## config.mk

```make
export PLATFORM = asap7
export DESIGN_NAME = swd_target_responder
export DESIGN_NICKNAME = d
export VERILOG_FILES = /design/src/rtl/swd_target_responder.sv
export SDC_FILE = /design/constraint.sdc
export NUM_CORES = 1
export LEC_CHECK = 0
export BUFFER_PORTS_ARGS = -buffer_cell BUFx4_ASAP7_75t_R
export CORE_ASPECT_RATIO = 0.9
export CORE_MARGIN = 1
export CORE_UTILIZATION = 64
export CORNER = BC
export CTS_CLUSTER_SIZE = 10
export DETAILED_ROUTE_END_ITERATION = 8
export GPL_ROUTABILITY_DRIVEN = 1
export GPL_TIMING_DRIVEN = 0
export PLACE_DENSITY = 0.94
export SYNTH_ARGS = -nofsm -noshare
export SYNTH_HDL_FRONTEND = slang
export SYNTH_SLANG_ARGS = --single-unit
```

## constraint.sdc

```tcl
# times in ps, capacitances in fF
create_clock -name clk -period 450 [get_ports clk]
set_input_delay 67.5 -clock clk [delete_from_list [all_inputs] [get_ports clk]]
set_output_delay 67.5 -clock clk [all_outputs]
set_load 1 [all_outputs]
```

## src/rtl/swd_target_responder.sv

```systemverilog
// SWD target (DP-side responder): decodes host requests, returns ACK/read data and captures write data.
// Latency: every output update lands SYNC_STAGES+1 clk after the SWCLK rise that caused it.
// Backpressure: none at the pin level; WAIT/FAULT are returned to the host as supplied on ack_code.
//
// Ports:
//   clk, reset          system clock, asynchronous active-high reset
//   swclk, swdio_i      asynchronous SWD pins from the host, oversampled in clk
//   swdio_o, swdio_oe   SWDIO drive value and drive enable
//   ack_code, rdata     response for the current request (sampled at the end of the first turnaround)
//   req_valid, req_*    decoded-request pulse and latched APnDP / RnW / A[3:2]
//   wr_valid, wdata     write-data pulse and captured write word
//   line_reset, par_err line-reset pulse and sticky parity error flag
// Optional feature: define SWD_PARITY_CHECK_EN to enforce request and write-data parity.
module swd_target_responder #(
  parameter int SYNC_STAGES = 2,
  parameter int TRN_CYCLES  = 1,
  parameter int LRST_ONES   = 50
) (
  input  logic        clk,
  input  logic        reset,
  input  logic        swclk,
  input  logic        swdio_i,
  output logic        swdio_o,
  output logic        swdio_oe,
  input  logic [2:0]  ack_code,
  input  logic [31:0] rdata,
  output logic        req_valid,
  output logic        req_apndp,
  output logic        req_rnw,
  output logic [1:0]  req_addr,
  output logic        wr_valid,
  output logic [31:0] wdata,
  output logic        line_reset,
  output logic        par_err
);

  localparam int            OW        = $clog2(LRST_ONES + 1);
  localparam logic [OW-1:0] ONES_SAT  = OW'(LRST_ONES);
  localparam logic [OW-1:0] ONES_LAST = OW'(LRST_ONES - 1);
  localparam logic [5:0]    TRN_LAST  = 6'(TRN_CYCLES - 1);
  localparam logic [2:0]    ACK_OK    = 3'b001;

  typedef enum logic [2:0] {
    ST_IDLE,
    ST_REQ,
    ST_TRN1,
    ST_ACK,
    ST_RDATA,
    ST_TRN2W,
    ST_WDATA,
    ST_TRN2
  } state_t;

  // ---------------------------------------------------------------------------
  // Pin synchronizers. swclk and swdio use the same depth so the data sampled
  // on a detected rise is the value that was on the pin at that SWCLK edge.
  // ---------------------------------------------------------------------------
  logic [SYNC_STAGES-1:0] swclk_sync;
  logic [SYNC_STAGES-1:0] swdio_sync;
  logic                   swclk_prev;
  logic                   rise;
  logic                   din;

  always_ff @(posedge clk or posedge reset) begin
    if (reset) begin
      swclk_sync <= '0;
      swdio_sync <= '0;
      swclk_prev <= 1'b0;
    end else begin
      swclk_sync <= {swclk_sync[SYNC_STAGES-2:0], swclk};
      swdio_sync <= {swdio_sync[SYNC_STAGES-2:0], swdio_i};
      swclk_prev <= swclk_sync[SYNC_STAGES-1];
    end
  end

  assign rise = swclk_sync[SYNC_STAGES-1] & ~swclk_prev;
  assign din  = swdio_sync[SYNC_STAGES-1];

  // ---------------------------------------------------------------------------
  // State
  // ---------------------------------------------------------------------------
  state_t        state_q, state_d;
  logic [5:0]    cnt_q, cnt_d;        // bit / turnaround counter, shared by all phases
  logic [5:0]    req_sh_q, req_sh_d;  // first six request bits after start, LSB-first
  logic [31:0]   wsh_q, wsh_d;        // write data shift register
  logic [31:0]   rd_q, rd_d;          // read data snapshot for this request
  logic [2:0]    ack_q, ack_d;        // ACK snapshot for this request
  logic [OW-1:0] ones_q, ones_d;      // consecutive host-driven 1s, saturating
  logic          need_zero_q, need_zero_d;

  logic          o_d, oe_d;
  logic          req_valid_d, wr_valid_d, line_reset_d;
  logic          apndp_d, rnw_d;
  logic [1:0]    addr_d;
  logic [31:0]   wdata_d;
  logic          par_err_d;

  logic          host_phase;
  logic          lrst_hit;
  logic          req_frame_ok;  // Stop==0 and Park==1 on the final request bit
  logic          req_par_ok;

  // Phases in which the host owns SWDIO; only these feed the line-reset counter.
  assign host_phase = (state_q == ST_IDLE)  || (state_q == ST_REQ) ||
                      (state_q == ST_TRN2W) || (state_q == ST_WDATA);

  assign lrst_hit     = rise && host_phase && din && (ones_q == ONES_LAST);
  assign req_frame_ok = ~req_sh_q[5] & din;

`ifdef SWD_PARITY_CHECK_EN
  assign req_par_ok = ~(^req_sh_q[4:0]);
`else
  assign req_par_ok = 1'b1;
`endif

  always_ff @(posedge clk or posedge reset) begin
    if (reset) begin
      state_q     <= ST_IDLE;
      cnt_q       <= '0;
      req_sh_q    <= '0;
      wsh_q       <= '0;
      rd_q        <= '0;
      ack_q       <= '0;
      ones_q      <= '0;
      need_zero_q <= 1'b0;
      swdio_o     <= 1'b0;
      swdio_oe    <= 1'b0;
      req_valid   <= 1'b0;
      req_apndp   <= 1'b0;
      req_rnw     <= 1'b0;
      req_addr    <= '0;
      wr_valid    <= 1'b0;
      wdata       <= '0;
      line_reset  <= 1'b0;
      par_err     <= 1'b0;
    end else begin
      state_q     <= state_d;
      cnt_q       <= cnt_d;
      req_sh_q    <= req_sh_d;
      wsh_q       <= wsh_d;
      rd_q        <= rd_d;
      ack_q       <= ack_d;
      ones_q      <= ones_d;
      need_zero_q <= need_zero_d;
      swdio_o     <= o_d;
      swdio_oe    <= oe_d;
      req_valid   <= req_valid_d;
      req_apndp   <= apndp_d;
      req_rnw     <= rnw_d;
      req_addr    <= addr_d;
      wr_valid    <= wr_valid_d;
      wdata       <= wdata_d;
      line_reset  <= line_reset_d;
      par_err     <= par_err_d;
    end
  end

  always_comb begin
    state_d      = state_q;
    cnt_d        = cnt_q;
    req_sh_d     = req_sh_q;
    wsh_d        = wsh_q;
    rd_d         = rd_q;
    ack_d        = ack_q;
    ones_d       = ones_q;
    need_zero_d  = need_zero_q;
    o_d          = swdio_o;
    oe_d         = swdio_oe;
    req_valid_d  = 1'b0;
    wr_valid_d   = 1'b0;
    line_reset_d = 1'b0;
    apndp_d      = req_apndp;
    rnw_d        = req_rnw;
    addr_d       = req_addr;
    wdata_d      = wdata;
    par_err_d    = par_err;

    if (rise) begin
      // Ones counter: target-driven bits break the run.
      if (host_phase && din) begin
        if (ones_q != ONES_SAT) ones_d = ones_q + OW'(1);
      end else begin
        ones_d = '0;
      end
      if (!din) need_zero_d = 1'b0;

      if (lrst_hit) begin
        // Line reset overrides whatever bit this rise would otherwise complete.
        state_d      = ST_IDLE;
        cnt_d        = '0;
        oe_d         = 1'b0;
        o_d          = 1'b0;
        line_reset_d = 1'b1;
        par_err_d    = 1'b0;
        need_zero_d  = 1'b1;
      end else begin
        case (state_q)
          ST_IDLE: begin
            if (din && !need_zero_q) begin
              state_d = ST_REQ;
              cnt_d   = '0;
            end
          end

          ST_REQ: begin
            req_sh_d = {din, req_sh_q[5:1]};
            cnt_d    = cnt_q + 6'd1;
            if (cnt_q == 6'd6) begin
              // din is Park; req_sh_q holds APnDP,RnW,A2,A3,Parity,Stop at [0..5].
              cnt_d = '0;
              if (req_frame_ok && req_par_ok) begin
                req_valid_d = 1'b1;
                apndp_d     = req_sh_q[0];
                rnw_d       = req_sh_q[1];
                addr_d      = req_sh_q[3:2];
                state_d     = ST_TRN1;
              end else begin
                if (req_frame_ok) par_err_d = 1'b1;
                state_d = ST_IDLE;
              end
            end
          end

          ST_TRN1: begin
            if (cnt_q == TRN_LAST) begin
              ack_d   = ack_code;
              rd_d    = rdata;
              oe_d    = 1'b1;
              o_d     = ack_code[0];
              cnt_d   = '0;
              state_d = ST_ACK;
            end else begin
              cnt_d = cnt_q + 6'd1;
            end
          end

          ST_ACK: begin
            cnt_d = cnt_q + 6'd1;
            case (cnt_q)
              6'd0: o_d = ack_q[1];
              6'd1: o_d = ack_q[2];
              default: begin
                // Third rise: the host has just sampled ack[2]. Either start
                // the read data immediately or release the line.
                if (ack_q == ACK_OK && req_rnw) begin
                  o_d     = rd_q[0];
                  cnt_d   = 6'd1;
                  state_d = ST_RDATA;
                end else begin
                  oe_d    = 1'b0;
                  o_d     = 1'b0;
                  cnt_d   = '0;
                  state_d = (ack_q == ACK_OK) ? ST_TRN2W : ST_TRN2;
                end
              end
            endcase
          end

          ST_RDATA: begin
            cnt_d = cnt_q + 6'd1;
            if (cnt_q < 6'd32) begin
              o_d = rd_q[cnt_q[4:0]];
            end else if (cnt_q == 6'd32) begin
              o_d = ^rd_q;
            end else begin
              oe_d    = 1'b0;
              o_d     = 1'b0;
              cnt_d   = '0;
              state_d = ST_TRN2;
            end
          end

          ST_TRN2W: begin
            if (cnt_q == TRN_LAST) begin
              cnt_d   = '0;
              state_d = ST_WDATA;
            end else begin
              cnt_d = cnt_q + 6'd1;
            end
          end

          ST_WDATA: begin
            if (cnt_q == 6'd32) begin
              // din is the write parity bit.
              cnt_d   = '0;
              state_d = ST_IDLE;
`ifdef SWD_PARITY_CHECK_EN
              if ((^wsh_q) == din) begin
                wdata_d    = wsh_q;
                wr_valid_d = 1'b1;
              end else begin
                par_err_d = 1'b1;
              end
`else
              wdata_d    = wsh_q;
              wr_valid_d = 1'b1;
`endif
            end else begin
              wsh_d = {din, wsh_q[31:1]};
              cnt_d = cnt_q + 6'd1;
            end
          end

          ST_TRN2: begin
            if (cnt_q == TRN_LAST) begin
              cnt_d   = '0;
              state_d = ST_IDLE;
            end else begin
              cnt_d = cnt_q + 6'd1;
            end
          end

          default: begin
            state_d = ST_IDLE;
            oe_d    = 1'b0;
            o_d     = 1'b0;
            cnt_d   = '0;
          end
        endcase
      end
    end
  end

endmodule

```

==> results of run 1 <==
cells in the final DEF, fill, tap and decap left out, types with 6 or more instances in the layout:
| cell | synthesis | routed |
|---|---|---|
| AND3x1 | 17 | 17 |
| DFFASRHQNx1 | 135 | 135 |
| INVx3 | 1 | 7 |
| OR2x2 | 7 | 7 |
| BUFx4 | 0 | 80 |
| XNOR2x2 | 29 | 29 |
| OA21x2 | 84 | 84 |
| INVx1 | 88 | 87 |
| BUFx10 | 0 | 16 |
| AND2x2 | 40 | 40 |
| NOR2x1 | 8 | 8 |
| BUFx3 | 6 | 6 |
| AOI21x1 | 38 | 38 |
| TIEHIx1 | 1 | 135 |
| NAND2x1 | 99 | 99 |
| BUFx2 | 27 | 30 |
| OA211x2 | 18 | 18 |
| AO21x1 | 22 | 22 |
| OR3x1 | 20 | 20 |
| OAI21x1 | 7 | 7 |
where the power goes:
part           leakage (uW)  total [uW]  switching (uW)  internal, uW
clock               0.00420         434             187           247
combinational        0.0499        1110             423           690
sequential           0.0144         673             143           530
total                0.0686        2220             753          1470
cell usage after synthesis, types with 6 or more instances:
cell type      n  area [sq um]
AO21x1        22         1.925
INVx1         88         3.849
AND2x2        40         3.499
NAND2x1       99         8.661
AOI21x1       38         4.432
OA21x2        84         8.573
BUFx2         27         1.968
OR3x1         20         1.750
OAI21x1        7        0.8165
BUFx3          6        0.5249
DFFASRHQNx1  135         51.18
XNOR2x2       29         4.651
OA211x2       18         2.100
OR2x2          7        0.6124
NOR2x1         8        0.6998
AND3x1        17         1.487
final timing paths:
check	from	endpoint	slack, ps	cells past startpoint
max in group asynchronous	reset	req_apndp	316	4
min in group asynchronous	reset	rd_q[27]	23	2
worst min register to register	swclk_sync[0]	swclk_sync[1]	30	1
worst max-delay path	state_q[2]	rd_q[22]	182	9
worst min-delay path	swclk	swclk_sync[0]	9	1
worst max register to register	state_q[2]	rd_q[22]	182	9
layer usage:
| layer | global-route usage [%] | vias up | wire length, um |
|---|---|---|---|
| M7 | 0 | - | 0 |
| M6 | 0 | 0 | 1 |
| M5 | 3.296 | 2 | 56 |
| M4 | 3.393 | 70 | 232 |
| M3 | 22.01 | 544 | 942 |
| M2 | 24.36 | 3750 | 597 |
| M1 | - | 2599 | - |
worst reg2reg max path, delay by kind of cell, from the launching register on:
| family | cells | stage delay [ps] |
|---|---|---|
| simple gates | 2 | 47 |
| buf+inv | 3 | 61 |
| compound gates | 4 | 96 |
| flops | 1 | 49 |
sequential cells by signal, indices dropped and copies added (netlist names):
signal / cells
req_apndp: 1
line_reset: 1
state_q: 3
swclk_sync: 2
wr_valid: 1
swdio_o: 1
req_addr: 2
need_zero_q: 1
req_sh_q: 6
swclk_prev: 1
wdata: 32
ack_q: 3
wsh_q: 32
swdio_sync: 2
req_valid: 1
ones_q: 6
swdio_oe: 1
req_rnw: 1
rd_q: 32
cnt_q: 6
cell families (layout without fill, tap and decap cells):
| group | after synthesis | in the layout | share of synthesized area [%] |
|---|---|---|---|
| AOI/OAI and AO/OA | 190 | 190 | 20.19 |
| and+or+nand+nor | 205 | 205 | 17.73 |
| buffers and inverters | 131 | 243 | 7.754 |
| xor gates and xnor gates | 32 | 32 | 4.945 |
| DFF | 135 | 135 | 49.30 |
| other | 2 | 136 | 0.08428 |
layout make-up:
class / count / area [sq um]
repair buffers: 81 / 8.704
plain buffers: 40 / 3.980
clock inverters: 10 / 0.8602
well taps: 88 / 2.566
clock buffers: 21 / 3.820
inverters: 91 / 4.097
tie cells: 136 / 5.949
flip-flops and latches: 135 / 51.18
multi-input cells: 427 / 44.48
fillers: 699 / 33.46
metrics by stage:
step,instances,area [sq um]
finish,1029,125.6
global route,1029,125.6
CTS,1029,125.6
detailed placement,998,121.0
global placement,996,120.3
floorplan,829,109.7
==> metrics.cfg, run 1 <==
[clocking]
cts-buffers-inserted=17
clkSinkCount=135
post-cts-setup-buffers=0
path_clk_slew_ps=12
clk_path_buf_depth=2
cts-root-buf=BUFx4
cts_tree=built
clock_latency_ps=65
cts_resized=0
cts-hold-fix-buffers=0
htree_levels=4

[detailed_routing]
drc=0
dr.pass1.iters=4
vias_per_cell=6.769
drt_wl_total_um=1829
ant_nets=0
avgRoutedWirePerCell_um=1.777
route.vias.total=6965
drtIter0Drc=153

[die]
ios=81
die_area_sq_um=217.2
core_area_sq_um=159.1
dieWidth_um=15.42
rows=44
initial_core_util_pct=65.24
die_h_um=14.08

[job]
max_cap_violations=0

[timing]
fin_ws_ps=182.5
hold_ws_ps=8.607
slew_headroom_pct=60.44
maxSlewViolCount=0
period_share_pct=59.45
timing.setup.tns_ps=0
fin_skew_ps=6.580
rsz0062_at_grt=false
worst_pin_slew_ps=126.6
fin_crit_ps=267.5
hold_violations=0
fmax_ghz=3.738
setup_viol=0

[grt]
grt_pass1_vias=6513
grt_pass1_wl_um=3043
grt_max_degree=49
track_usage_pct=10.80
grt-ovfl-total=0

[worst_setup_path]
crit_buf_inv=3
path_delay_family=compound AO/OA/AOI/OAI gates
critPathLaunchType=flip-flop
critPathArrivalTime_ps=314
crit_type=reg -> reg
crit_path_end_kind=flip-flop
slowest_delay_ps=49
path_cells=INVx2 -> AO21x2 -> AOI211x1 -> AO21x1 -> OR5x1 -> BUFx6f -> BUFx12f -> NAND2x1 -> OA21x2
crit_fanout=10
critPathRequiredTime_ps=497
cp_slowest_cell=DFFASRHQNx1

[min_path]
min_path_type=in -> reg

[pwr]
vdd_ir_drop_max_uv=10760
power.density_mw_per_mm2=17670
p_total_uw=2220
leakage_uw=0.06856

[synthesis]
synth_cells=695
ys_seq_elements=135
seq_area_frac_synth_pct=49.30
ys_warn_count=1
synth.distinct_cells=40
synth_area_sq_um=103.8
synthArstFlopShare_pct=100.0
syn_avg_cell_area_sq_um=0.1493
ys.flop_type=DFFASRHQNx1

[layout]
post-route-util_pct=78.97
antenna_cells=0
final_layout_size_suffix_gt1_share_pct=36.56
nets=968
area_growth_pct=21.04

[placement]
globalplace.congestion=0.5903
place_ws_ps=192.1
numPortBuffers=79
hpwl_um=1380

[run_status]
status=finished, final reports clean

(Power assumes the default switching activity.)
==> run 2, diff against run 1 <==
--- a/config.mk
+++ b/config.mk
@@ -8,13 +8,13 @@
 export BUFFER_PORTS_ARGS = -buffer_cell BUFx4_ASAP7_75t_R
 export CORE_ASPECT_RATIO = 0.9
 export CORE_MARGIN = 1
-export CORE_UTILIZATION = 64
+export CORE_UTILIZATION = 60
 export CORNER = BC
 export CTS_CLUSTER_SIZE = 10
 export DETAILED_ROUTE_END_ITERATION = 8
 export GPL_ROUTABILITY_DRIVEN = 1
 export GPL_TIMING_DRIVEN = 0
-export PLACE_DENSITY = 0.94
+export PLACE_DENSITY = 0.89
 export SYNTH_ARGS = -nofsm -noshare
 export SYNTH_HDL_FRONTEND = slang
 export SYNTH_SLANG_ARGS = --single-unit
==> constraint.sdc (replaced) <==
# times in ps, capacitances in fF
create_clock -name clk -period 275 [get_ports clk]
set_input_delay 41.25 -clock clk [delete_from_list [all_inputs] [get_ports clk]]
set_output_delay 41.25 -clock clk [all_outputs]
set_load 1 [all_outputs]
==> metrics.cfg, run 2 (same netlist as run 1, synthesis figures left out) <==
[clocking]
cts-buffers-inserted=17
cts_resized=0
path_clk_slew_ps=12
cts-root-buf=BUFx4
htree_levels=4
cts_tree=built
clock_latency_ps=63
clkSinkCount=135
clk_path_buf_depth=2

[timing]
fin_crit_ps=260.1
rsz0062_at_grt=false
slew_headroom_pct=71.22
fmax_ghz=3.845
setup_viol=0
period_share_pct=94.58
fin_skew_ps=5.480
hold_violations=0
timing.setup.tns_ps=0
worst_pin_slew_ps=92.09
maxSlewViolCount=0

[worst_setup_path]
critPathLaunchType=flip-flop
critPathArrivalTime_ps=306
critPathRequiredTime_ps=320
crit_path_end_kind=flip-flop
path_cells=BUFx6f -> INVx4 -> AO21x2 -> AOI211x1 -> AO21x1 -> OR5x1 -> BUFx6f -> BUFx12f -> NAND2x1 -> OA21x2
reg2reg_slack_ps=15
crit_fanout=10
path_delay_family=compound AO/OA/AOI/OAI gates
crit_buf_inv=4
slowest_delay_ps=43
crit_type=reg -> reg
cp_slowest_cell=DFFASRHQNx1
cp_common_cell=BUFx6f

[placement]
hpwl_um=1338
globalplace.congestion=0.5969
numPortBuffers=79
post_dp_cell_area_sq_um=121.0

[pwr]
vdd_ir_drop_max_uv=15890
power.density_mw_per_mm2=28600
leakage_uw=0.07098

[detailed_routing]
drt_wl_total_um=1822
drtIter0Drc=162
ant_nets=0
m4_length_um=214
route.vias.total=6968
avgRoutedWirePerCell_um=1.696
dr_wl_m3_um=947
m2Wirelength_um=617
vias_per_cell=6.488
dr.pass1.iters=6
drc=0

[min_path]
min_path_type=in -> async

[grt]
grt_max_degree=60
grt-ovfl-total=0
track_usage_pct=10.20
grt_pass1_wl_um=3039
grt_pass1_vias=6662

[layout]
area_growth_pct=24.72
final_cell_area_sq_um=129.5
layout_common_cells=135 x DFFASRHQNx1, 135 x TIEHIx1, 99 x NAND2x1
antenna_cells=0
nets=1010
reg_top3=rd_q (32), wdata (32), wsh_q (32)
final_layout_size_suffix_gt1_share_pct=39.33

[die]
die_h_um=14.48
ios=81
die_area_sq_um=229.7
rows=45
core_area_sq_um=168.0
initial_core_util_pct=61.80
dieWidth_um=15.86

[run_status]
status=finished, final reports clean

[job]
max_cap_violations=0

==> run 2: changes by cell type in the layout (fill, tap and decap cells not counted), sizes merged <==
cell     before  now
BUF         142  184
CKINVDC       0    1
==> run 2: worst paths after layout <==
path / startpoint / cells after the start / end
max: state_q[1] / 10 / rd_q[18]
max reg2reg: state_q[1] / 10 / rd_q[18]
max in group asynchronous: reset / 5 / req_rnw
min in group clk: swdio_i / 3 / swdio_sync[0]
min: reset / 3 / rd_q[27]
min reg2reg: swdio_sync[0] / 1 / swdio_sync[1]
==> run 2: power breakdown <==
part / switching, uW / internal (uW) / total [uW]
sequential: 232 / 867 / 1100
clock: 321 / 442 / 763
combinational: 701 / 1140 / 1840
total: 1250 / 2450 / 3700
==> run 2: metrics by stage <==
| step | cells | hold WS, ps | total power [uW] | worst slack [ps] | util [%] |
|---|---|---|---|---|---|
| after global placement | 998 | 31.08 | 2906 | 19.07 | 71.66 |
| final | 1074 | 6.060 | 3702 | 14.90 | 77.07 |
| after floorplan | 829 | 30.83 | 2747 | 34.44 | - |
| after global routing | 1074 | 2.729 | 3809 | 8.004 | 77.07 |
| after detailed placement | 1000 | 31.42 | 2930 | 16.65 | 72.05 |
| after CTS | 1072 | 2.589 | 3703 | 9.292 | 76.97 |
==> run 2: area by class of cell <==
| cell class | instances | area, sq um |
|---|---|---|
| fillers | 756 | 38.51 |
| inverters | 91 | 4.097 |
| well taps | 90 | 2.624 |
| multi-input cells | 427 | 44.48 |
| flip-flops and latches | 135 | 51.18 |
| tie cells | 136 | 5.949 |
| repair buffers | 123 | 11.80 |
| clock buffers | 21 | 4.126 |
| clock inverters | 11 | 1.225 |
| plain buffers | 40 | 3.980 |
==> run 2: layer usage <==
metal  vias up  share of wire (%)  track usage (%)
M1        2684                  -                -
M2        3774                 34            22.95
M3         449                 52            21.12
M4          59                 12            3.442
M5           2                2.3            2.528
M6           0              0.055                0
M7           -                  0                0
==> run 2: repair_timing <==
action	4_1_cts	5_1_grt
hold buffers	40	0
hold endpoints to repair	57	0
setup buffers	0	2
endpoints found under the setup margin	0	1
==> run 2: tightest hold or removal path: stages <==
cell,delay [ps]
BUFx2,10
BUFx4,18
INVx3,21
==> run 3, diff against run 2 <==
--- a/config.mk
+++ b/config.mk
@@ -15,6 +15,7 @@
 export GPL_ROUTABILITY_DRIVEN = 1
 export GPL_TIMING_DRIVEN = 0
 export PLACE_DENSITY = 0.89
+export RECOVER_POWER = 50
 export SYNTH_ARGS = -nofsm -noshare
 export SYNTH_HDL_FRONTEND = slang
 export SYNTH_SLANG_ARGS = --single-unit
==> metrics.cfg, run 3 (same netlist as run 1, synthesis figures left out) <==
[worst_setup_path]
critPathArrivalTime_ps=309
slowest_delay_ps=38
path_cells=BUFx2 -> INVx3 -> OR3x2 -> AOI211x1 -> AO21x1 -> OR5x1 -> BUFx6f -> BUFx12f -> NAND2x1 -> OA21x2
crit_buf_inv=4
crit_type=reg -> reg
cp_slowest_cell=DFFASRHQNx1
reg2reg_slack_ps=11
crit_path_end_kind=flip-flop
path_delay_family=buffers and inverters
critPathLaunchType=flip-flop
critPathRequiredTime_ps=320
crit_fanout=10

[grt]
grt-ovfl-total=0
grt_max_degree=60
track_usage_pct=10.20
grt_pass1_vias=6662
grt_pass1_wl_um=3039

[timing]
period_share_pct=95.91
worst_pin_slew_ps=187.6
rsz0062_at_grt=false
slew_headroom_pct=41.37
timing.setup.tns_ps=0
fmax_ghz=3.792
hold_violations=0
fin_crit_ps=263.7
fin_skew_ps=5.025
setup_viol=0
maxSlewViolCount=0
fin_ws_ps=11.25

[clocking]
clk_path_buf_depth=2
clock_latency_ps=62
path_clk_slew_ps=12
clkSinkCount=135
cts-buffers-inserted=17
cts_tree=built
cts-root-buf=BUFx4
htree_levels=4

[detailed_routing]
drt_wl_total_um=1821
avgRoutedWirePerCell_um=1.696
ant_nets=0
drc=0
drtIter0Drc=178
dr.pass1.iters=7
route.vias.total=6967
vias_per_cell=6.487

[run_status]
status=finished, final reports clean

[layout]
final_layout_size_suffix_gt1_share_pct=39.23
multiInputGateArea_sq_um=44.48
fillCellCount=762
antenna_cells=0
nets=1010
area_growth_pct=24.16
reg_top3=rd_q (32), wdata (32), wsh_q (32)
layout_common_cells=135 x DFFASRHQNx1, 135 x TIEHIx1, 99 x NAND2x1
regArea_sq_um=51.18

[die]
core_area_sq_um=168.0
ios=81
die_h_um=14.48
die_area_sq_um=229.7
initial_core_util_pct=61.80
rows=45
dieWidth_um=15.86

[placement]
hpwl_um=1338
numPortBuffers=79
globalplace.congestion=0.5969
place_ws_ps=16.65

[pwr]
vdd_ir_drop_max_uv=15890
leakage_uw=0.07030
power.density_mw_per_mm2=28660

[job]
max_cap_violations=0

[min_path]
min_path_type=in -> reg

-- run 3: layout make-up --
| class | instances | share of cell area (%) |
|---|---|---|
| buffer | 40 | 3.032 |
| clock buffer | 21 | 3.202 |
| clock inverter | 11 | 0.9503 |
| inverter | 91 | 3.156 |
| multi-input combinational | 427 | 34.52 |
| sequential | 135 | 39.71 |
| tap | 90 | 2.036 |
| tie | 136 | 4.616 |
| timing repair buffer | 123 | 8.779 |
-- run 3: repair_timing --
action	in CTS	in global routing
gates resized for setup	0	0
setup buffers	0	2
setup endpoints to repair	0	1
hold buffers	40	0
endpoints found under the hold margin	57	0
-- run 3: worst paths after layout --
check                              startpoint       endpoint  depth (start not counted)
worst min-delay path                  swdio_i  swdio_sync[0]                          3
max in group asynchronous               reset    req_sh_q[1]                          5
worst max-delay path               state_q[0]       rd_q[18]                         10
worst min register to register  swdio_sync[0]  swdio_sync[1]                          1
worst max register to register     state_q[0]       rd_q[18]                         10
min in group asynchronous               reset       rd_q[27]                          3
-- run 3: through the flow --
| stage | utilization (%) | hold WS (ps) | instances | area, sq um | total power, uW |
|---|---|---|---|---|---|
| floorplan | - | 30.83 | 829 | 109.7 | 2747 |
| global placement | 71.66 | 31.08 | 998 | 120.4 | 2906 |
| detailed placement | 72.05 | 31.42 | 1000 | 121.0 | 2930 |
| CTS | 76.97 | 2.589 | 1072 | 129.3 | 3703 |
| global route | 76.73 | 2.729 | 1074 | 128.9 | 3802 |
| finish | 76.73 | 6.478 | 1074 | 128.9 | 3693 |
-- run 3: routing by layer --
metal / routed length [um] / GRT usage (%)
M7: 0 / 0
M6: 1 / 0
M5: 42 / 2.528
M4: 212 / 3.442
M3: 945 / 21.12
M2: 619 / 22.95
-- run 3: worst min-delay path, delay by kind of cell --
family                 cells  cell delay (ps)
buffers and inverters      3               40
-- run 3: power by group --
| group | leakage [uW] | internal, uW | switching, uW |
|---|---|---|---|
| clock network | 0.00467 | 442 | 320 |
| logic | 0.0512 | 1130 | 700 |
| registers | 0.0144 | 867 | 231 |
